**config.mk**
```make
export PLATFORM = ihp-sg13g2
export DESIGN_NAME = coo_beat_issuer
export DESIGN_NICKNAME = d
export VERILOG_FILES = /design/src/rtl/coo_beat_issuer.sv
export SDC_FILE = /design/constraint.sdc
export NUM_CORES = 1
export LEC_CHECK = 0
export ABC_AREA = 1
export BUFFER_PORTS_ARGS = -buffer_cell sg13g2_buf_2
export CORE_ASPECT_RATIO = 1.5
export CORE_UTILIZATION = 60
export DETAILED_ROUTE_END_ITERATION = 8
export GPL_ROUTABILITY_DRIVEN = 0
export PLACE_DENSITY = 0.88
export RECOVER_POWER = 50
export SLEW_MARGIN = 15
export SYNTH_ARGS = -nofsm -noshare
export SYNTH_HDL_FRONTEND = slang
export SYNTH_SLANG_ARGS = --single-unit
```
**constraint.sdc**
```tcl
create_clock -name clk -period 4.48 [get_ports clk]
set_input_delay 0.896 -clock clk [delete_from_list [all_inputs] [get_ports clk]]
set_output_delay 0.896 -clock clk [all_outputs]
set_load 0.01 [all_outputs]
```
**src/rtl/coo_beat_issuer.sv**
```systemverilog
// coo_beat_issuer: reads packed COO nonzeros from a synchronous entry memory
// and packs them into NUM_CHANNELS-lane beats for the SpMV row accumulator.
// Each beat is presented with a one-cycle rdy pulse, and pulses are spaced at
// least ISSUE_GAP cycles apart. Lanes with no entry carry the sentinel
// (value=0, col_id=0, row_id=MATRIX_SIZE). The stream always ends with an
// all-sentinel beat.
//
// Handshake: rdy is a one-cycle valid strobe with no backpressure. The
// consumer must take values/col_id/row_id in the cycle rdy is high. The lane
// outputs are don't-care while rdy is low.
//
// dbg_state encoding: 0 IDLE, 1 REQ, 2 WAIT, 3 ISSUE, 4 GAP, 5 FLUSH, 6 DONE.
module coo_beat_issuer #(
  parameter int NUM_CHANNELS = 4,
  parameter int MATRIX_SIZE  = 128,
  parameter int ADDR_W       = 16,
  parameter int ISSUE_GAP    = 2
) (
  input  logic                         clk,
  input  logic                         rst_l,
  input  logic                         start,
  input  logic [31:0]                  nnz,
  output logic [ADDR_W-1:0]            mem_addr,
  output logic                         mem_rd,
  input  logic [95:0]                  mem_rdata,
  output logic [NUM_CHANNELS*32-1:0]   values,
  output logic [NUM_CHANNELS*32-1:0]   col_id,
  output logic [NUM_CHANNELS*32-1:0]   row_id,
  output logic                         rdy,
  output logic                         busy,
  output logic                         done,
  output logic                         err,
  output logic [2:0]                   dbg_state
);

  localparam int LC_W    = $clog2(NUM_CHANNELS + 1);
  // GAP cycles after each rdy: ISSUE_GAP-1, but never fewer than one, so two
  // rdy pulses are never adjacent.
  localparam int GAP_CYC = (ISSUE_GAP > 2) ? (ISSUE_GAP - 1) : 1;
  localparam int GC_W    = $clog2(GAP_CYC + 1);
  localparam logic [31:0] SENT_ROW = 32'(MATRIX_SIZE);

  typedef enum logic [2:0] {
    S_IDLE  = 3'd0,
    S_REQ   = 3'd1,
    S_WAIT  = 3'd2,
    S_ISSUE = 3'd3,
    S_GAP   = 3'd4,
    S_FLUSH = 3'd5,
    S_DONE  = 3'd6
  } state_t;

  state_t            r_state;
  state_t            w_next;

  logic [31:0]       r_rd_ptr;
  logic [31:0]       r_nnz_q;
  logic [LC_W-1:0]   r_lane_cnt;
  logic              r_pend_v;
  logic [95:0]       r_pend_d;
  logic [GC_W-1:0]   r_gap_cnt;
  logic              r_err;
  logic [31:0]       r_val [NUM_CHANNELS];
  logic [31:0]       r_col [NUM_CHANNELS];
  logic [31:0]       r_row [NUM_CHANNELS];

  logic              w_start_ok;
  logic [31:0]       w_rd_row;
  logic              w_row_bad;
  logic              w_conflict;
  logic [31:0]       w_ptr_next;
  logic              w_last_next;
  logic              w_lanes_full_next;
  logic              w_gap_first;
  logic              w_gap_leave;

  assign w_start_ok        = start && ((r_state == S_IDLE) || (r_state == S_DONE));
  assign w_rd_row          = mem_rdata[31:0];
  assign w_row_bad         = (w_rd_row >= SENT_ROW);
  assign w_ptr_next        = r_rd_ptr + 32'd1;
  assign w_last_next       = (w_ptr_next == r_nnz_q);
  assign w_lanes_full_next = (r_lane_cnt == LC_W'(NUM_CHANNELS - 1));
  assign w_gap_first       = (r_gap_cnt == '0);
  assign w_gap_leave       = (r_gap_cnt == GC_W'(GAP_CYC - 1));

  // Same-row conflict: the incoming row already sits in one of the filled lanes.
  always_comb begin
    w_conflict = 1'b0;
    for (int i = 0; i < NUM_CHANNELS; i++) begin
      if ((LC_W'(i) < r_lane_cnt) && (r_row[i] == w_rd_row)) begin
        w_conflict = 1'b1;
      end
    end
  end

  // State register.
  always_ff @(posedge clk or negedge rst_l) begin
    if (!rst_l) begin
      r_state <= S_IDLE;
    end else begin
      r_state <= w_next;
    end
  end

  // Next-state logic.
  always_comb begin
    w_next = r_state;
    case (r_state)
      S_IDLE, S_DONE: begin
        if (w_start_ok) begin
          w_next = (nnz == 32'd0) ? S_FLUSH : S_REQ;
        end
      end
      S_REQ: w_next = S_WAIT;
      S_WAIT: begin
        if (w_row_bad) begin
          if (w_last_next) begin
            w_next = (r_lane_cnt != '0) ? S_ISSUE : S_FLUSH;
          end else begin
            w_next = S_REQ;
          end
        end else if (w_conflict) begin
          w_next = S_ISSUE;
        end else if (w_lanes_full_next || w_last_next) begin
          w_next = S_ISSUE;
        end else begin
          w_next = S_REQ;
        end
      end
      S_ISSUE: w_next = S_GAP;
      S_GAP: begin
        if (w_gap_leave) begin
          if (r_pend_v) begin
            w_next = (w_last_next || (NUM_CHANNELS == 1)) ? S_ISSUE : S_REQ;
          end else if (r_rd_ptr == r_nnz_q) begin
            w_next = S_FLUSH;
          end else begin
            w_next = S_REQ;
          end
        end
      end
      S_FLUSH: w_next = S_DONE;
      default: w_next = S_IDLE;
    endcase
  end

  // Datapath: read pointer, lane fill, pending buffer, gap timer and error flag.
  always_ff @(posedge clk or negedge rst_l) begin
    if (!rst_l) begin
      r_rd_ptr   <= '0;
      r_nnz_q    <= '0;
      r_lane_cnt <= '0;
      r_pend_v   <= 1'b0;
      r_pend_d   <= '0;
      r_gap_cnt  <= '0;
      r_err      <= 1'b0;
      for (int i = 0; i < NUM_CHANNELS; i++) begin
        r_val[i] <= '0;
        r_col[i] <= '0;
        r_row[i] <= SENT_ROW;
      end
    end else begin
      case (r_state)
        S_IDLE, S_DONE: begin
          if (w_start_ok) begin
            r_nnz_q    <= nnz;
            r_rd_ptr   <= '0;
            r_lane_cnt <= '0;
            r_pend_v   <= 1'b0;
            r_err      <= 1'b0;
            for (int i = 0; i < NUM_CHANNELS; i++) begin
              r_val[i] <= '0;
              r_col[i] <= '0;
              r_row[i] <= SENT_ROW;
            end
          end
        end
        S_WAIT: begin
          if (w_row_bad) begin
            // Out-of-range row: flag it and skip the entry.
            r_err    <= 1'b1;
            r_rd_ptr <= w_ptr_next;
          end else if (w_conflict) begin
            // Hold the entry for the next beat; it is consumed when leaving GAP.
            r_pend_v <= 1'b1;
            r_pend_d <= mem_rdata;
          end else begin
            for (int i = 0; i < NUM_CHANNELS; i++) begin
              if (r_lane_cnt == LC_W'(i)) begin
                r_val[i] <= mem_rdata[95:64];
                r_col[i] <= mem_rdata[63:32];
                r_row[i] <= mem_rdata[31:0];
              end
            end
            r_lane_cnt <= r_lane_cnt + LC_W'(1);
            r_rd_ptr   <= w_ptr_next;
          end
        end
        S_ISSUE: begin
          r_gap_cnt <= '0;
        end
        S_GAP: begin
          if (w_gap_first) begin
            r_lane_cnt <= '0;
            for (int i = 0; i < NUM_CHANNELS; i++) begin
              r_val[i] <= '0;
              r_col[i] <= '0;
              r_row[i] <= SENT_ROW;
            end
          end
          if (!w_gap_leave) begin
            r_gap_cnt <= r_gap_cnt + GC_W'(1);
          end else if (r_pend_v) begin
            // Later assignments override the sentinel fill above.
            r_val[0]   <= r_pend_d[95:64];
            r_col[0]   <= r_pend_d[63:32];
            r_row[0]   <= r_pend_d[31:0];
            r_lane_cnt <= LC_W'(1);
            r_rd_ptr   <= w_ptr_next;
            r_pend_v   <= 1'b0;
          end
        end
        default: begin
        end
      endcase
    end
  end

  // Flatten the lane registers onto the beat buses.
  always_comb begin
    values = '0;
    col_id = '0;
    row_id = '0;
    for (int i = 0; i < NUM_CHANNELS; i++) begin
      values[i*32 +: 32] = r_val[i];
      col_id[i*32 +: 32] = r_col[i];
      row_id[i*32 +: 32] = r_row[i];
    end
  end

  assign mem_addr  = r_rd_ptr[ADDR_W-1:0];
  assign mem_rd    = (r_state == S_REQ);
  assign rdy       = (r_state == S_ISSUE) || (r_state == S_FLUSH);
  assign busy      = (r_state != S_IDLE) && (r_state != S_DONE);
  assign done      = (r_state == S_DONE);
  assign err       = r_err;
  assign dbg_state = r_state;

endmodule

```
**ihp-sg13g2_excerpts/config.mk**
```make
# Some lines of ihp-sg13g2/config.mk
# The design's config.mk overrides what is set with ?=.
export DONT_USE_CELLS += \
sg13g2_lgcp_1 \
sg13g2_sighold \
sg13g2_slgcp_1 \
sg13g2_dfrbp_2
export MIN_ROUTING_LAYER    ?= Metal2
export MAX_ROUTING_LAYER    ?= Metal5
```
**ihp-sg13g2_excerpts/tech.lef**
```lef
# Some lines of ihp-sg13g2/lef/sg13g2_tech.lef
LAYER Metal2
  TYPE ROUTING ;
  DIRECTION VERTICAL ;
  PITCH 0.48 ;
  WIDTH 0.20 ;
END Metal2
LAYER Metal3
  TYPE ROUTING ;
  DIRECTION HORIZONTAL ;
  PITCH 0.42 ;
  WIDTH 0.20 ;
END Metal3
LAYER Metal4
  TYPE ROUTING ;
  DIRECTION VERTICAL ;
  PITCH 0.48 ;
  WIDTH 0.20 ;
END Metal4
LAYER Metal5
  TYPE ROUTING ;
  DIRECTION HORIZONTAL ;
  PITCH 0.42 ;
  WIDTH 0.20 ;
END Metal5
# Some lines of ihp-sg13g2/lef/sg13g2_stdcell.lef
SITE CoreSite
  CLASS CORE ;
  SIZE 0.48 BY 3.78 ;
END CoreSite
```
**ihp-sg13g2_excerpts/setRC.tcl**
```tcl
# Some lines of ihp-sg13g2/setRC.tcl
# Resistance in kohm and capacitance in pF, per um of wire. Final timing uses extracted values instead.
set_layer_rc -layer Metal2 -resistance 2.53519E-03 -capacitance 1.69121E-04
set_layer_rc -layer Metal3 -resistance 1.54329E-03 -capacitance 1.82832E-04
set_layer_rc -layer Metal4 -resistance 6.31424E-04 -capacitance 1.66454E-04
set_layer_rc -layer Metal5 -resistance 6.84051E-04 -capacitance 8.57431E-05
set_wire_rc -signal -resistance 2.07259E-03 -capacitance 1.73072E-04
set_wire_rc -clock -resistance 2.48603E-03 -capacitance 1.44812E-04
```
**ihp-sg13g2_excerpts/cells.lib**
```liberty
/* An excerpt, not the whole library; the values are those that the flow read. It holds, for a
   selection of cell families, the type with the most total area after synthesis of the first run.
   It also covers part of the worst setup path after layout of the first run. Delay tables are given
   for some arcs of that path, cut to the rows and columns near its slews and loads. Other cells,
   attributes and tables are omitted. */
/* ihp-sg13g2/lib/sg13g2_stdcell_typ_1p20V_25C.lib */
library (sg13g2_stdcell_typ_1p20V_25C) {
  delay_model : table_lookup;
  capacitive_load_unit (1,pf);
  leakage_power_unit : "1pW";
  time_unit : "1ns";
  voltage_unit : "1V";
  input_threshold_pct_fall : 50;
  input_threshold_pct_rise : 50;
  nom_temperature : 25;
  nom_voltage : 1.2;
  output_threshold_pct_fall : 50;
  output_threshold_pct_rise : 50;
  slew_lower_threshold_pct_fall : 20;
  slew_lower_threshold_pct_rise : 20;
  slew_upper_threshold_pct_fall : 80;
  slew_upper_threshold_pct_rise : 80;
  operating_conditions (sg13g2_stdcell_typ_1p20V_25C) {
    process : 1;
    temperature : 25;
    voltage : 1.2;
  }
  lu_table_template (TIMING_DELAY_7x7ds1) {
    variable_1 : input_net_transition;
    variable_2 : total_output_net_capacitance;
  }
  cell (sg13g2_dfrbpq_1) {
    area : 48.9888;
    cell_leakage_power : 510.516;
    pin (Q) {
      direction : "output";
      function : "IQ";
      max_capacitance : 0.3;
      timing () {
        related_pin : "CLK";
        timing_sense : non_unate;
        timing_type : rising_edge;
        cell_rise (TIMING_DELAY_7x7ds1) {
          index_1 ("0.0186, 0.0966, 0.174");
          index_2 ("0.0234, 0.039, 0.0648");
          values ( \
            "0.221556, 0.264872, 0.336742", \
            "0.259702, 0.303134, 0.374646", \
            "0.28525, 0.328671, 0.400172" \
          );
        }
      }
    }
    pin (CLK) {
      direction : "input";
      capacitance : 0.00276968;
    }
    pin (D) {
      direction : "input";
      capacitance : 0.00141962;
    }
    pin (RESET_B) {
      direction : "input";
      capacitance : 0.00508666;
    }
    ff (IQ,IQN) {
      clear : "RESET_B'";
      clocked_on : "CLK";
      next_state : "D";
    }
  }
  cell (sg13g2_mux2_1) {
    area : 18.144;
    cell_leakage_power : 246.339;
    pin (X) {
      direction : "output";
      function : "(!S*A0)+(S*A1)";
      max_capacitance : 0.3;
    }
    pin (A0) {
      direction : "input";
      capacitance : 0.00278055;
    }
    pin (A1) {
      direction : "input";
      capacitance : 0.00288461;
    }
    pin (S) {
      direction : "input";
      capacitance : 0.00505031;
    }
  }
  cell (sg13g2_nand2_1) {
    area : 7.2576;
    cell_leakage_power : 81.2456;
    pin (Y) {
      direction : "output";
      function : "!(A*B)";
      max_capacitance : 0.3;
    }
    pin (A) {
      direction : "input";
      capacitance : 0.00288593;
    }
    pin (B) {
      direction : "input";
      capacitance : 0.00297812;
    }
  }
  cell (sg13g2_nand2_2) {
    area : 10.8864;
    pin (Y) {
      direction : "output";
      function : "!(A*B)";
      max_capacitance : 0.6;
      timing () {
        related_pin : "A";
        timing_sense : negative_unate;
        timing_type : combinational;
        cell_rise (TIMING_DELAY_7x7ds1) {
          index_1 ("0.0966, 0.174, 0.3294");
          index_2 ("0.001, 0.0468");
          values ( \
            "0.0389719, 0.129352", \
            "0.0479238, 0.162963", \
            "0.0586559, 0.215349" \
          );
        }
        cell_fall (TIMING_DELAY_7x7ds1) {
          index_1 ("0.0186, 0.0966, 0.174");
          index_2 ("0.001, 0.0468");
          values ( \
            "0.027759, 0.128487", \
            "0.0486642, 0.169885", \
            "0.0604594, 0.205843" \
          );
        }
      }
    }
    pin (A) {
      direction : "input";
      capacitance : 0.00559162;
    }
    pin (B) {
      direction : "input";
      capacitance : 0.00571313;
    }
  }
  cell (sg13g2_nand3_1) {
    area : 9.072;
    pin (Y) {
      direction : "output";
      function : "!(A*B*C)";
      max_capacitance : 0.3;
      timing () {
        related_pin : "A";
        timing_sense : negative_unate;
        timing_type : combinational;
        cell_rise (TIMING_DELAY_7x7ds1) {
          index_1 ("0.0186, 0.0966");
          index_2 ("0.001, 0.0234");
          values ( \
            "0.0256186, 0.0893872", \
            "0.0492942, 0.132368" \
          );
        }
      }
    }
    pin (A) {
      direction : "input";
      capacitance : 0.00287977;
    }
    pin (B) {
      direction : "input";
      capacitance : 0.00300949;
    }
    pin (C) {
      direction : "input";
      capacitance : 0.00297917;
    }
  }
  cell (sg13g2_nand4_1) {
    area : 10.8864;
    pin (Y) {
      direction : "output";
      function : "!(A*B*C*D)";
      max_capacitance : 0.3;
      timing () {
        related_pin : "C";
        timing_sense : negative_unate;
        timing_type : combinational;
        cell_fall (TIMING_DELAY_7x7ds1) {
          index_1 ("0.0186, 0.0966");
          index_2 ("0.001, 0.0234, 0.039");
          values ( \
            "0.0791897, 0.257114, 0.379621", \
            "0.10484, 0.287102, 0.410026" \
          );
        }
      }
    }
    pin (A) {
      direction : "input";
      capacitance : 0.00287103;
    }
    pin (B) {
      direction : "input";
      capacitance : 0.00301034;
    }
    pin (C) {
      direction : "input";
      capacitance : 0.00302907;
    }
    pin (D) {
      direction : "input";
      capacitance : 0.00299934;
    }
  }
  cell (sg13g2_nor2_1) {
    area : 7.2576;
    cell_leakage_power : 82.9235;
    pin (Y) {
      direction : "output";
      function : "!(A+B)";
      max_capacitance : 0.3;
    }
    pin (A) {
      direction : "input";
      capacitance : 0.00304068;
    }
    pin (B) {
      direction : "input";
      capacitance : 0.00291906;
    }
  }
  cell (sg13g2_nor3_2) {
    area : 16.3296;
    pin (Y) {
      direction : "output";
      function : "!(A+B+C)";
      max_capacitance : 0.6;
      timing () {
        related_pin : "C";
        timing_sense : negative_unate;
        timing_type : combinational;
        cell_rise (TIMING_DELAY_7x7ds1) {
          index_1 ("0.0186, 0.0966, 0.174, 0.3294");
          index_2 ("0.001, 0.0468");
          values ( \
            "0.0462979, 0.253526", \
            "0.0695274, 0.282839", \
            "0.0837911, 0.313448", \
            "0.103388, 0.372808" \
          );
        }
      }
    }
    pin (A) {
      direction : "input";
      capacitance : 0.00575969;
    }
    pin (B) {
      direction : "input";
      capacitance : 0.0057518;
    }
    pin (C) {
      direction : "input";
      capacitance : 0.00557185;
    }
  }
}
```
## The excerpt's cells in the synthesized netlist of the first run

Cells by type:

| cell type | count | total area (µm²) |
|---|---|---|
| dfrbpq_1 | 552 | 27041.8 |
| nor2_1 | 375 | 2721.6 |
| mux2_1 | 136 | 2467.6 |
| nand2_1 | 298 | 2162.8 |
| nand4_1 | 54 | 587.9 |
| nand3_1 | 52 | 471.7 |
| nor3_2 | 7 | 114.3 |
| nand2_2 | 3 | 32.7 |
| other types (24) | 1250 | 10927.0 |
| all cells | 2727 | 46527.4 |

## Cell delays on the worst setup path of the routed design of the first run

Extracted parasitics: loads include the wires, and delays are computed at the effective capacitance, not at the whole load.

| launch | value |
|---|---|
| path kind | register -> register |
| launch clock arrival | 0.3167 ns |

Arc by arc:

| cell type | pins | edges | wire delay to the input (ns) | input slew (ns) | fanout | load capacitance (pF) | arc delay (ns) | output arrival (ns) |
|---|---|---|---|---|---|---|---|---|
| dfrbpq_1 | CLK to Q | rise to rise | 0.0000 | 0.0241 | 7 | 0.0384 | 0.2659 | 0.5826 |
| nand2_2 | A to Y | rise to fall | 0.0002 | 0.1609 | 3 | 0.0143 | 0.0995 | 0.6823 |
| nor3_2 | C to Y | fall to rise | 0.0001 | 0.0745 | 4 | 0.0226 | 0.1625 | 0.8449 |
| nand4_1 | A to Y | rise to fall | 0.0003 | 0.1743 | 4 | 0.0275 | 0.3354 | 1.1806 |
| nor3_2 | C to Y | fall to rise | 0.0003 | 0.3289 | 4 | 0.0181 | 0.2040 | 1.3848 |
| nand4_1 | A to Y | rise to fall | 0.0003 | 0.1819 | 3 | 0.0169 | 0.2470 | 1.6322 |
| nor3_2 | C to Y | fall to rise | 0.0001 | 0.2283 | 4 | 0.0192 | 0.1872 | 1.8195 |
| nand4_1 | A to Y | rise to fall | 0.0003 | 0.1738 | 3 | 0.0194 | 0.2664 | 2.0862 |
| nor3_2 | C to Y | fall to rise | 0.0003 | 0.2520 | 6 | 0.0323 | 0.2640 | 2.3505 |
| nand4_1 | A to Y | rise to fall | 0.0004 | 0.2558 | 3 | 0.0152 | 0.2545 | 2.6054 |
| nor3_2 | C to Y | fall to rise | 0.0002 | 0.2242 | 2 | 0.0151 | 0.1645 | 2.7701 |
| nand4_1 | A to Y | rise to fall | 0.0003 | 0.1499 | 4 | 0.0277 | 0.3261 | 3.0964 |
| nor3_2 | C to Y | fall to rise | 0.0005 | 0.3288 | 6 | 0.0319 | 0.2848 | 3.3817 |
| nand3_1 | A to Y | rise to fall | 0.0003 | 0.2667 | 3 | 0.0169 | 0.2327 | 3.6146 |
| nand2_2 | A to Y | fall to rise | 0.0001 | 0.1970 | 1 | 0.0064 | 0.0637 | 3.6784 |
| nand4_1 | C to Y | rise to fall | 0.0001 | 0.0528 | 2 | 0.0202 | 0.2438 | 3.9223 |
| nand2_1 | A to Y | fall to rise | 0.0007 | 0.2489 | 1 | 0.0073 | 0.0963 | 4.0193 |
| nand2_2 | A to Y | rise to fall | 0.0001 | 0.0861 | 1 | 0.0118 | 0.0736 | 4.0930 |
| nand3_1 | A to Y | fall to rise | 0.0003 | 0.0559 | 1 | 0.0021 | 0.0405 | 4.1338 |

| at the end point | value |
|---|---|
| arrival | 4.1338 ns |
| required time | 4.6784 ns |
| slack | 0.5446 ns |

==> results of run 1 <==
## registers in the layout (all words and copies together), names as in the netlist
signal / count
values: 128
r_pend_d: 96
dbg_state: 3
r_rd_ptr: 32
err: 1
row_id: 128
col_id: 128
r_nnz_q: 32
r_pend_v: 1
r_lane_cnt: 3
## tightest hold or removal path, stage by stage (launching register included)
cell	delay (ps)
dfrbpq_1	160
inv_1	40
nor2_1	40
## Yosys cell counts
cell type  instances
a21o_1             5
a21oi_1          196
a221oi_1          10
a22oi_1           29
and2_1             3
and3_1             2
and4_1             1
buf_1            182
buf_16             1
buf_2              1
buf_4              4
buf_8              7
dfrbpq_1         552
inv_1            296
inv_2              5
mux2_1           136
nand2_1          298
nand2_2            3
nand2b_1          21
nand3_1           52
nand3b_1           6
nand4_1           54
nor2_1           375
nor2b_1           45
nor3_1            36
nor3_2             7
nor4_1            64
o21ai_1          231
or2_1              1
or4_1              4
xnor2_1           65
xor2_1            35
## cells by family after synthesis
group | Yosys count | share of synthesized area
AO/OA/AOI/OAI | 471 | 0.0945
XOR/XNOR | 100 | 0.0312
buffers and inverters | 496 | 0.0698
flip-flops | 552 | 0.581
multiplexers | 136 | 0.0530
AND/OR/NAND/NOR | 972 | 0.170
## area by class of cell
cell class	count	area [µm²]
Multi-Input combinational cell	1679	16200
Clock buffer	97	4400
Fill cell	3154	21100
Inverter	301	1650
Timing Repair Buffer	787	5970
Sequential cell	552	27000
## metal layers
layer,vias up,share of wire,GRT usage
Metal5,-,0.0098,0.000420
Metal4,278,0.12,0.0410
Metal3,1998,0.41,0.238
Metal2,11698,0.46,0.411
Metal1,10763,-,-
## metrics by stage
stage / setup slack (ps) / std cells / utilization / hold WS, ps / power, W
floorplan: 1710 / 2727 / - / 254 / 0.0119
global placement: 747 / 3319 / 0.676 / 266 / 0.0139
detailed placement: 747 / 3319 / 0.676 / 268 / 0.0142
CTS: 636 / 3416 / 0.734 / 276 / 0.0189
global route: 200 / 3416 / 0.724 / 276 / 0.0194
finish: 545 / 3416 / 0.724 / 275 / 0.0188
## worst paths after layout
| kind | start | to | slack, ps |
|---|---|---|---|
| worst max-delay path | r_rd_ptr[0] | dbg_state[1] | 540 |
| worst min-delay path | r_pend_d[12] | r_pend_d[12] | 270 |
| worst max register to register | r_rd_ptr[0] | dbg_state[1] | 540 |
| worst min register to register | r_pend_d[12] | r_pend_d[12] | 270 |
| max in group asynchronous | rst_l | values[54] | 2130 |
| min in group asynchronous | rst_l | r_rd_ptr[21] | 1020 |
## where the power goes
group | switching [W] | internal [W] | total [W]
registers | 0.000766 | 0.00874 | 0.00950
logic | 0.00290 | 0.00173 | 0.00463
clock network | 0.00152 | 0.00314 | 0.00466
total | 0.00519 | 0.0136 | 0.0188
==> impl_metrics.env, run 1 <==
export IMPL_outcome="finished, violations left"
export IMPL_violations="fanout limit"
export IMPL_die_area_mm2=0.0987
export IMPL_metal4_wirelength_mm=15.9
export IMPL_maxSlewHeadroom=0.794
export IMPL_routedLengthmetal2_mm=60.4
export IMPL_clock_skew_ps=15.9
export IMPL_cts_resized=0
export IMPL_mostFrequentLayoutCells="651 x buf_1, 552 x dfrbpq_1, 375 x nor2_1"
export IMPL_cts_clk_slew_worst_paths_ps=20
export IMPL_cp_slowest_cell="nand4_1"
export IMPL_rr_worst_depth=18
export IMPL_fin_crit_sh=0.878
export IMPL_synth_largest_area_cell="dfrbpq_1"
export IMPL_antenna_found_initial=0
export IMPL_drtIter0Drc=2829
export IMPL_hold_violations=0
export IMPL_rsz0062_at_grt="false"
export IMPL_cts_tree="built"
export IMPL_synthTopCellsByArea="dfrbpq_1 58%, nor2_1 5.8%, mux2_1 5.3%, nand2_1 4.6%, o21ai_1 4.5%"
export IMPL_die_height_um=376
export IMPL_setup_viol=0
export IMPL_io_buffer_count=538
export IMPL_yosysSeqAreaShare=0.581
export IMPL_drc=0
export IMPL_drt_pre_antenna_iters=6
export IMPL_diodes=0
export IMPL_post_cts_setup_buffers=0
export IMPL_fanout_violations=1
export IMPL_crit_path_max_fanout=7
export IMPL_path_cells="nand2_2 -> nor3_2 -> nand4_1 -> nor3_2 -> nand4_1 -> nor3_2 -> nand4_1 -> nor3_2 -> nand4_1 -> nor3_2 -> nand4_1 -> nor3_2 -> nand3_1 -> nand2_2 -> nand4_1 -> nand2_1 -> nand2_2 -> nand3_1"
export IMPL_worstSkewPairLatency_ps=330
export IMPL_finalCriticalPeriod_ps=3940
export IMPL_dpl_cell_area_mm2=0.0516
export IMPL_vias_per_cell=7.24
export IMPL_arrival_ps=4130
export IMPL_cp_end_kind="flip-flop"
export IMPL_worst_pin_slew_ps=515
export IMPL_die_width_um=262
export IMPL_yosysWarnings=1
export IMPL_max_clock_freq_mhz=254
export IMPL_cp_num_buf_inv=0
export IMPL_critPathKind="flip-flop to flip-flop"
export IMPL_vias=24737
export IMPL_ir_drop_mv=4.80
export IMPL_hold_class="flip-flop to flip-flop"
export IMPL_cp_depth=18
export IMPL_rows=89
export IMPL_core_area_mm2=0.0764
export IMPL_fin_tns_setup_ps=0
export IMPL_hold_buffers=0
export IMPL_p_per_area_mw_per_mm2=340
export IMPL_globalRouteTotalUtil=0.167
export IMPL_drv_slew=0
export IMPL_synth_cell_types=32
export IMPL_hpwl_mm=98.4
export IMPL_synth_nets=2858
export IMPL_crit_family="simple AND/OR/NAND/NOR gates"
export IMPL_start_util=0.609
export IMPL_overflow=0
export IMPL_tapCellCount=0
export IMPL_layout_area_overhead_vs_synth_pct=18.9
export IMPL_clock_sinks=552
export IMPL_ctsLongestPathBuffers=3
export IMPL_crit_required_ps=4680
export IMPL_syn_cell_area_mm2=0.0465
export IMPL_p_leak_nw=1730
export IMPL_wl_metal3_mm=53.5
export IMPL_root_buffer="buf_16"
export IMPL_synth_top_area_share=0.581
export IMPL_fin_nets=3538
export IMPL_min_path_cells=2
export IMPL_syn_mean_instance_area_um2=17.1
export IMPL_htreeDepth=4
export IMPL_max_cap_violations=0
export IMPL_synth_seq_cells=552
export IMPL_stdcell_area_mm2=0.0553
export IMPL_cts_buffers=86
export IMPL_num_io_pins=539
export IMPL_drive_gt1_frac=0.0726
export IMPL_synthCells=2727
export IMPL_grt_pass1_wl_mm=190
export IMPL_avgRoutedWirePerCell_um=38.4
export IMPL_ant_nets=0
export IMPL_final_common_cell="buf_1"
export IMPL_grt_pass1_vias=23478
export IMPL_grt_start_max_net_pins=17
export IMPL_slowest_delay_ps=340
export IMPL_start_kind="flip-flop"
export IMPL_wirelength_mm=131
Note: power is estimated with default switching activity, not from simulation.
==> run 2: changes to the inputs <==
--- a/config.mk
+++ b/config.mk
@@ -7,11 +7,11 @@
 export LEC_CHECK = 0
 export ABC_AREA = 1
 export BUFFER_PORTS_ARGS = -buffer_cell sg13g2_buf_2
-export CORE_ASPECT_RATIO = 1.5
-export CORE_UTILIZATION = 60
+export CORE_UTILIZATION = 56
+export CTS_CLUSTER_SIZE = 6
 export DETAILED_ROUTE_END_ITERATION = 8
 export GPL_ROUTABILITY_DRIVEN = 0
-export PLACE_DENSITY = 0.88
+export PLACE_DENSITY = 0.83
 export RECOVER_POWER = 50
 export SLEW_MARGIN = 15
 export SYNTH_ARGS = -nofsm -noshare
==> constraint.sdc (replaced) <==
create_clock -name clk -period 4.1 [get_ports clk]
set_input_delay 0.82 -clock clk [delete_from_list [all_inputs] [get_ports clk]]
set_output_delay 0.82 -clock clk [all_outputs]
set_load 0.01 [all_outputs]
==> run 2 against run 1 <==
- clock-buffer cell count is 16 higher
- critical endpoint unchanged
- critical path type unchanged
- the flow still finishes with violations (fanout limit)
- global-route usage is 2.0 points lower
- worst setup slack better by 32 ps
- largest cell class unchanged
==> impl_metrics.env, run 2 (synthesis gave the netlist of run 1 again) <==
export IMPL_grtUsagemetal2=0.357
export IMPL_mostFrequentLayoutCells="643 x buf_1, 552 x dfrbpq_1, 375 x nor2_1"
export IMPL_hold_class="flip-flop to flip-flop"
export IMPL_min_path_cells=1
export IMPL_switching_share=0.267
export IMPL_worstSkewPairLatency_ps=340
export IMPL_overflow=0
export IMPL_wirelength_mm=122
export IMPL_finalCriticalPeriod_ps=3520
export IMPL_p_switching_w=0.00563
export IMPL_ant_nets=0
export IMPL_reg2reg_slack_ps=580
export IMPL_grt_pass1_vias=22951
export IMPL_globalRouteTotalUtil=0.148
export IMPL_instances_no_fill=3439
export IMPL_avgRoutedWirePerCell_um=35.6
export IMPL_multi_input_area_mm2=0.0162
export IMPL_placed_cells=3326
export IMPL_start_util=0.571
export IMPL_tapCellCount=0
export IMPL_r2r_end="dbg_state[1]"
export IMPL_drt_pre_antenna_iters=5
export IMPL_n_fill_cell=3666
export IMPL_crit_required_ps=4310
export IMPL_stdcell_area_mm2=0.0561
export IMPL_max_cap_violations=0
export IMPL_clock_skew_ps=14.5
export IMPL_fin_crit_sh=0.859
export IMPL_hp_start="r_pend_d[15]"
export IMPL_rsz0062_at_grt="false"
export IMPL_drtIter0Drc=2162
export IMPL_fin_tns_setup_ps=0
export IMPL_post_cts_setup_buffers=0
export IMPL_worstSetupStartpoint="r_rd_ptr[0]"
export IMPL_hpwl_mm=96.1
export IMPL_cts_clk_slew_worst_paths_ps=20
export IMPL_p_per_area_mw_per_mm2=376
export IMPL_core_area_mm2=0.0815
export IMPL_crit_path_max_fanout=7
export IMPL_diodes=0
export IMPL_maxSlewHeadroom=0.822
export IMPL_grt_start_max_net_pins=17
export IMPL_grt_pass1_wl_mm=178
export IMPL_final_common_cell="buf_1"
export IMPL_outcome="finished, violations left"
export IMPL_violations="fanout limit"
export IMPL_ir_drop_mv=29.2
export IMPL_drv_slew=0
export IMPL_die_width_um=323
export IMPL_hold_buffers=0
export IMPL_fanout_violations=1
export IMPL_die_area_mm2=0.104
export IMPL_drc=0
export IMPL_final_seq_area_mm2=0.0270
export IMPL_start_kind="flip-flop"
export IMPL_rows=75
export IMPL_root_buffer="buf_16"
export IMPL_setup_viol=0
export IMPL_cts_resized=0
export IMPL_vias_per_cell=6.76
export IMPL_regToRegStartpoint="r_rd_ptr[0]"
export IMPL_layout_area_overhead_vs_synth_pct=20.6
export IMPL_critPathKind="flip-flop to flip-flop"
export IMPL_combPwrFrac=0.236
export IMPL_cp_end_kind="flip-flop"
export IMPL_drive_gt1_frac=0.0811
export IMPL_clock_sinks=552
export IMPL_max_clock_freq_mhz=284
export IMPL_arrival_ps=3730
export IMPL_hold_violations=0
export IMPL_io_buffer_count=538
export IMPL_cts_buffers=109
export IMPL_htreeDepth=4
export IMPL_ctsLongestPathBuffers=3
export IMPL_top_usage_layer="Metal2"
export IMPL_whs_endpoint="r_pend_d[15]"
export IMPL_seqPwrFrac=0.490
export IMPL_vias=23258
export IMPL_dpl_cell_area_mm2=0.0517
export IMPL_num_io_pins=539
export IMPL_use_metal3=0.227
export IMPL_p_int_w=0.0154
export IMPL_p_leak_nw=1990
export IMPL_antenna_found_initial=0
export IMPL_p_clk_frac=0.274
export IMPL_metal4_usage=0.0204
export IMPL_rr_worst_depth=18
export IMPL_die_height_um=323
export IMPL_worst_pin_slew_ps=446
export IMPL_cts_tree="built"
export IMPL_fin_nets=3568
## run 2: cell count changes in the layout (fill, tap and decap cells not counted)
cell    before  now
buf_16      97  113
buf_2      135  149
buf_1      651  643
buf_4        0    2
buf_8        1    0
## run 2: cell type report
class	instances	share of cell area
flip-flops and latches	552	0.482
multi-input cells	1679	0.289
repair buffers	794	0.108
clock buffers	113	0.0914
inverters	301	0.0294
## run 2: power by group through the flow
stage / sequential (W) / combinational [W] / clock (W)
finish: 0.0103 / 0.00497 / 0.00577
global route: 0.0104 / 0.00541 / 0.00597
CTS: 0.0103 / 0.00520 / 0.00576
detailed placement: 0.0104 / 0.00513 / 0
global placement: 0.0103 / 0.00494 / 0
floorplan: 0.0103 / 0.00263 / 0
## run 2: routing by layer
metal / share of wire / vias up / wire (µm)
Metal5: 0.0061 / - / 746
Metal4: 0.082 / 114 / 10100
Metal2: 0.48 / 11009 / 59000
Metal1: - / 10812 / -
Metal3: 0.43 / 1323 / 52600
## run 2: how the worst max path moves through the flow
stage	endpoint	slack, ps	cells past startpoint
finish	dbg_state[1]	580	18
global route	dbg_state[1]	110	18
CTS	dbg_state[1]	600	18
detailed placement	values[83]	430	17
global placement	values[71]	590	16
floorplan	r_rd_ptr[21]	1410	20
## run 2: critical path, stage by stage, from the launching register on
cell	delay (ps)
dfrbpq_1	250
nand2_2	90
nor3_2	150
nand4_1	260
nor3_2	190
nand4_1	260
nor3_2	180
nand4_1	220
nor3_2	250
nand4_1	270
nor3_2	150
nand4_1	240
nor3_2	240
nand3_1	220
nand2_2	60
nand4_1	190
nand2_1	90
nand2_2	50
nand3_1	40
## run 2: stage by stage
| stage | total power, W | hold WS [ps] | worst slack, ps | utilization |
|---|---|---|---|---|
| final | 0.0211 | 273 | 576 | 0.688 |
| after global routing | 0.0218 | 280 | 107 | 0.688 |
| after CTS | 0.0213 | 275 | 600 | 0.697 |
| after detailed placement | 0.0155 | 268 | 430 | 0.634 |
| after global placement | 0.0153 | 264 | 589 | 0.634 |
| after floorplan | 0.0130 | 254 | 1410 | - |
==> run 3: changes to the inputs <==
--- a/config.mk
+++ b/config.mk
@@ -7,11 +7,11 @@
 export LEC_CHECK = 0
 export ABC_AREA = 1
 export BUFFER_PORTS_ARGS = -buffer_cell sg13g2_buf_2
-export CORE_UTILIZATION = 56
+export CORE_UTILIZATION = 60
 export CTS_CLUSTER_SIZE = 6
 export DETAILED_ROUTE_END_ITERATION = 8
 export GPL_ROUTABILITY_DRIVEN = 0
-export PLACE_DENSITY = 0.83
+export PLACE_DENSITY = 0.88
 export RECOVER_POWER = 50
 export SLEW_MARGIN = 15
 export SYNTH_ARGS = -nofsm -noshare
==> constraint.sdc (replaced) <==
create_clock -name clk -period 4.3 [get_ports clk]
set_input_delay 0.86 -clock clk [delete_from_list [all_inputs] [get_ports clk]]
set_output_delay 0.86 -clock clk [all_outputs]
set_load 0.01 [all_outputs]
==> run 3 against run 2 <==
- the flow still finishes with violations (fanout limit)
- combinational power fell by 3%
- highest routed layer unchanged
- wire length rose by 3.8%
- sequential share of layout area barely moved
- largest power group unchanged
- register-to-register slack improved by 170 ps
==> impl_metrics.env, run 3 (synthesis gave the netlist of run 1 again) <==
export IMPL_start_util=0.607
export IMPL_wirelength_mm=127
export IMPL_ctsLongestPathBuffers=3
export IMPL_r2r_end="dbg_state[1]"
export IMPL_worst_pin_slew_ps=461
export IMPL_drc=0
export IMPL_max_clock_freq_mhz=260
export IMPL_regToRegStartpoint="r_rd_ptr[0]"
export IMPL_tapCellCount=0
export IMPL_multi_input_area_mm2=0.0162
export IMPL_p_per_area_mw_per_mm2=360
export IMPL_drtIter0Drc=2392
export IMPL_final_common_cell="buf_1"
export IMPL_finalCriticalPeriod_ps=3840
export IMPL_avgRoutedWirePerCell_um=36.9
export IMPL_worstSetupStartpoint="mem_rdata[29]"
export IMPL_rr_worst_depth=17
export IMPL_p_switching_w=0.00546
export IMPL_arrival_ps=4050
export IMPL_routedLengthmetal2_mm=59.9
export IMPL_wl_metal3_mm=52.8
export IMPL_crit_required_ps=4510
export IMPL_post_cts_setup_buffers=0
export IMPL_p_leak_nw=1700
export IMPL_crit_path_max_fanout=8
export IMPL_seqPwrFrac=0.489
export IMPL_fin_crit_sh=0.893
export IMPL_die_width_um=313
export IMPL_hold_class="flip-flop to flip-flop"
export IMPL_ir_drop_mv=9.85
export IMPL_cp_endpoint="row_id[41]"
export IMPL_fin_nets=3571
export IMPL_grt_start_max_net_pins=17
export IMPL_cp_end_kind="flip-flop"
export IMPL_layout_area_overhead_vs_synth_pct=20.6
export IMPL_htreeDepth=4
export IMPL_reg2reg_slack_ps=750
export IMPL_grt_pass1_wl_mm=186
export IMPL_root_buffer="buf_16"
export IMPL_final_seq_area_mm2=0.0270
export IMPL_hpwl_mm=96.5
export IMPL_outcome="finished, violations left"
export IMPL_diodes=0
export IMPL_n_fill_cell=3245
export IMPL_p_int_w=0.0147
export IMPL_cts_clk_slew_worst_paths_ps=20
export IMPL_antenna_found_initial=0
export IMPL_switching_share=0.271
export IMPL_top_layer="Metal5"
export IMPL_die_area_mm2=0.0983
export IMPL_maxSlewHeadroom=0.816
export IMPL_mostFrequentLayoutCells="659 x buf_1, 552 x dfrbpq_1, 375 x nor2_1"
export IMPL_holdWs_ps=270
export IMPL_setup_viol=0
export IMPL_overflow=0
export IMPL_vias=24194
export IMPL_hold_violations=0
export IMPL_cts_resized=0
export IMPL_violations="fanout limit"
export IMPL_die_height_um=313
export IMPL_drt_pre_antenna_iters=6
export IMPL_critPathKind="primary input to flip-flop"
export IMPL_core_area_mm2=0.0767
export IMPL_cts_tree="built"
export IMPL_globalRouteTotalUtil=0.162
export IMPL_max_cap_violations=0
export IMPL_num_io_pins=539
export IMPL_worstSkewPairLatency_ps=330
export IMPL_combPwrFrac=0.238
export IMPL_fanout_violations=1
export IMPL_fin_tns_setup_ps=0
export IMPL_clock_sinks=552
export IMPL_io_buffer_count=538
export IMPL_clock_skew_ps=10.6
export IMPL_cts_buffers=109
export IMPL_rows=73
export IMPL_hold_buffers=0
export IMPL_p_clk_frac=0.273
export IMPL_start_kind="primary input"
export IMPL_rsz0062_at_grt="false"
export IMPL_drive_gt1_frac=0.0773
export IMPL_ant_nets=0
export IMPL_drv_slew=0
export IMPL_vias_per_cell=7.03
export IMPL_metal4_wirelength_mm=12.5
export IMPL_grt_pass1_vias=23520
==> run 3: changes by cell type in the layout (fill, tap and decap cells not counted) <==
| cell | delta |
|---|---|
| buf_2 | -11 |
| buf_1 | +16 |
| buf_4 | -2 |
==> run 3: critical path, cell delays in order <==
cell and delay (ps):
buf_2 60, buf_1 200, inv_1 160, nand4_1 210, nor4_1 350, nand2_1 140, inv_1 140, nor4_1 130
nand2_1 120, and2_1 140, nand2_1 140, inv_1 130, nand2_1 390, inv_1 350, buf_1 220, buf_1 220
nor2_1 70
==> run 3: cell type report <==
cell class                 instances  area share
timing repair buffer             797       0.108
multi-input combinational       1679       0.290
clock buffer                     113      0.0914
inverter                         301      0.0294
sequential                       552       0.482
==> run 3: worst min path at each step <==
stage,start,to,slack (ps),depth (start not counted)
2_1_floorplan,r_pend_d[7],r_pend_d[7],250,2
3_3_place_gp,r_pend_d[7],r_pend_d[7],260,2
3_5_place_dp,r_pend_d[7],r_pend_d[7],270,2
4_1_cts,r_pend_d[21],r_pend_d[21],270,1
5_1_grt,r_pend_d[8],r_pend_d[8],280,1
6_report,r_pend_d[21],r_pend_d[21],270,1
==> run 3: metrics by stage <==
| step | setup slack [ps] | cell area, µm² | power [W] | utilization | cells |
|---|---|---|---|---|---|
| CTS | 705 | 56800 | 0.0204 | 0.741 | 3442 |
| detailed placement | 324 | 51700 | 0.0147 | 0.674 | 3329 |
| floorplan | 1570 | 46500 | 0.0124 | - | 2727 |
| global placement | 426 | 51700 | 0.0145 | 0.674 | 3329 |
| global route | 293 | 56100 | 0.0208 | 0.731 | 3442 |
| finish | 461 | 56100 | 0.0202 | 0.731 | 3442 |
==> run 3: power by group through the flow <==
stage,registers [W],clock network [W],logic [W]
2_1_floorplan,0.00985,0,0.00251
3_3_place_gp,0.00984,0,0.00467
5_1_grt,0.00996,0.00568,0.00519
6_report,0.00988,0.00550,0.00480
3_5_place_dp,0.00986,0,0.00487
4_1_cts,0.00986,0.00549,0.00501
==> run 3: metal layers <==
metal	track usage	vias to the layer above
Metal1	-	10798
Metal2	0.392	11436
Metal3	0.244	1695
Metal5	0.00276	-
Metal4	0.0271	265
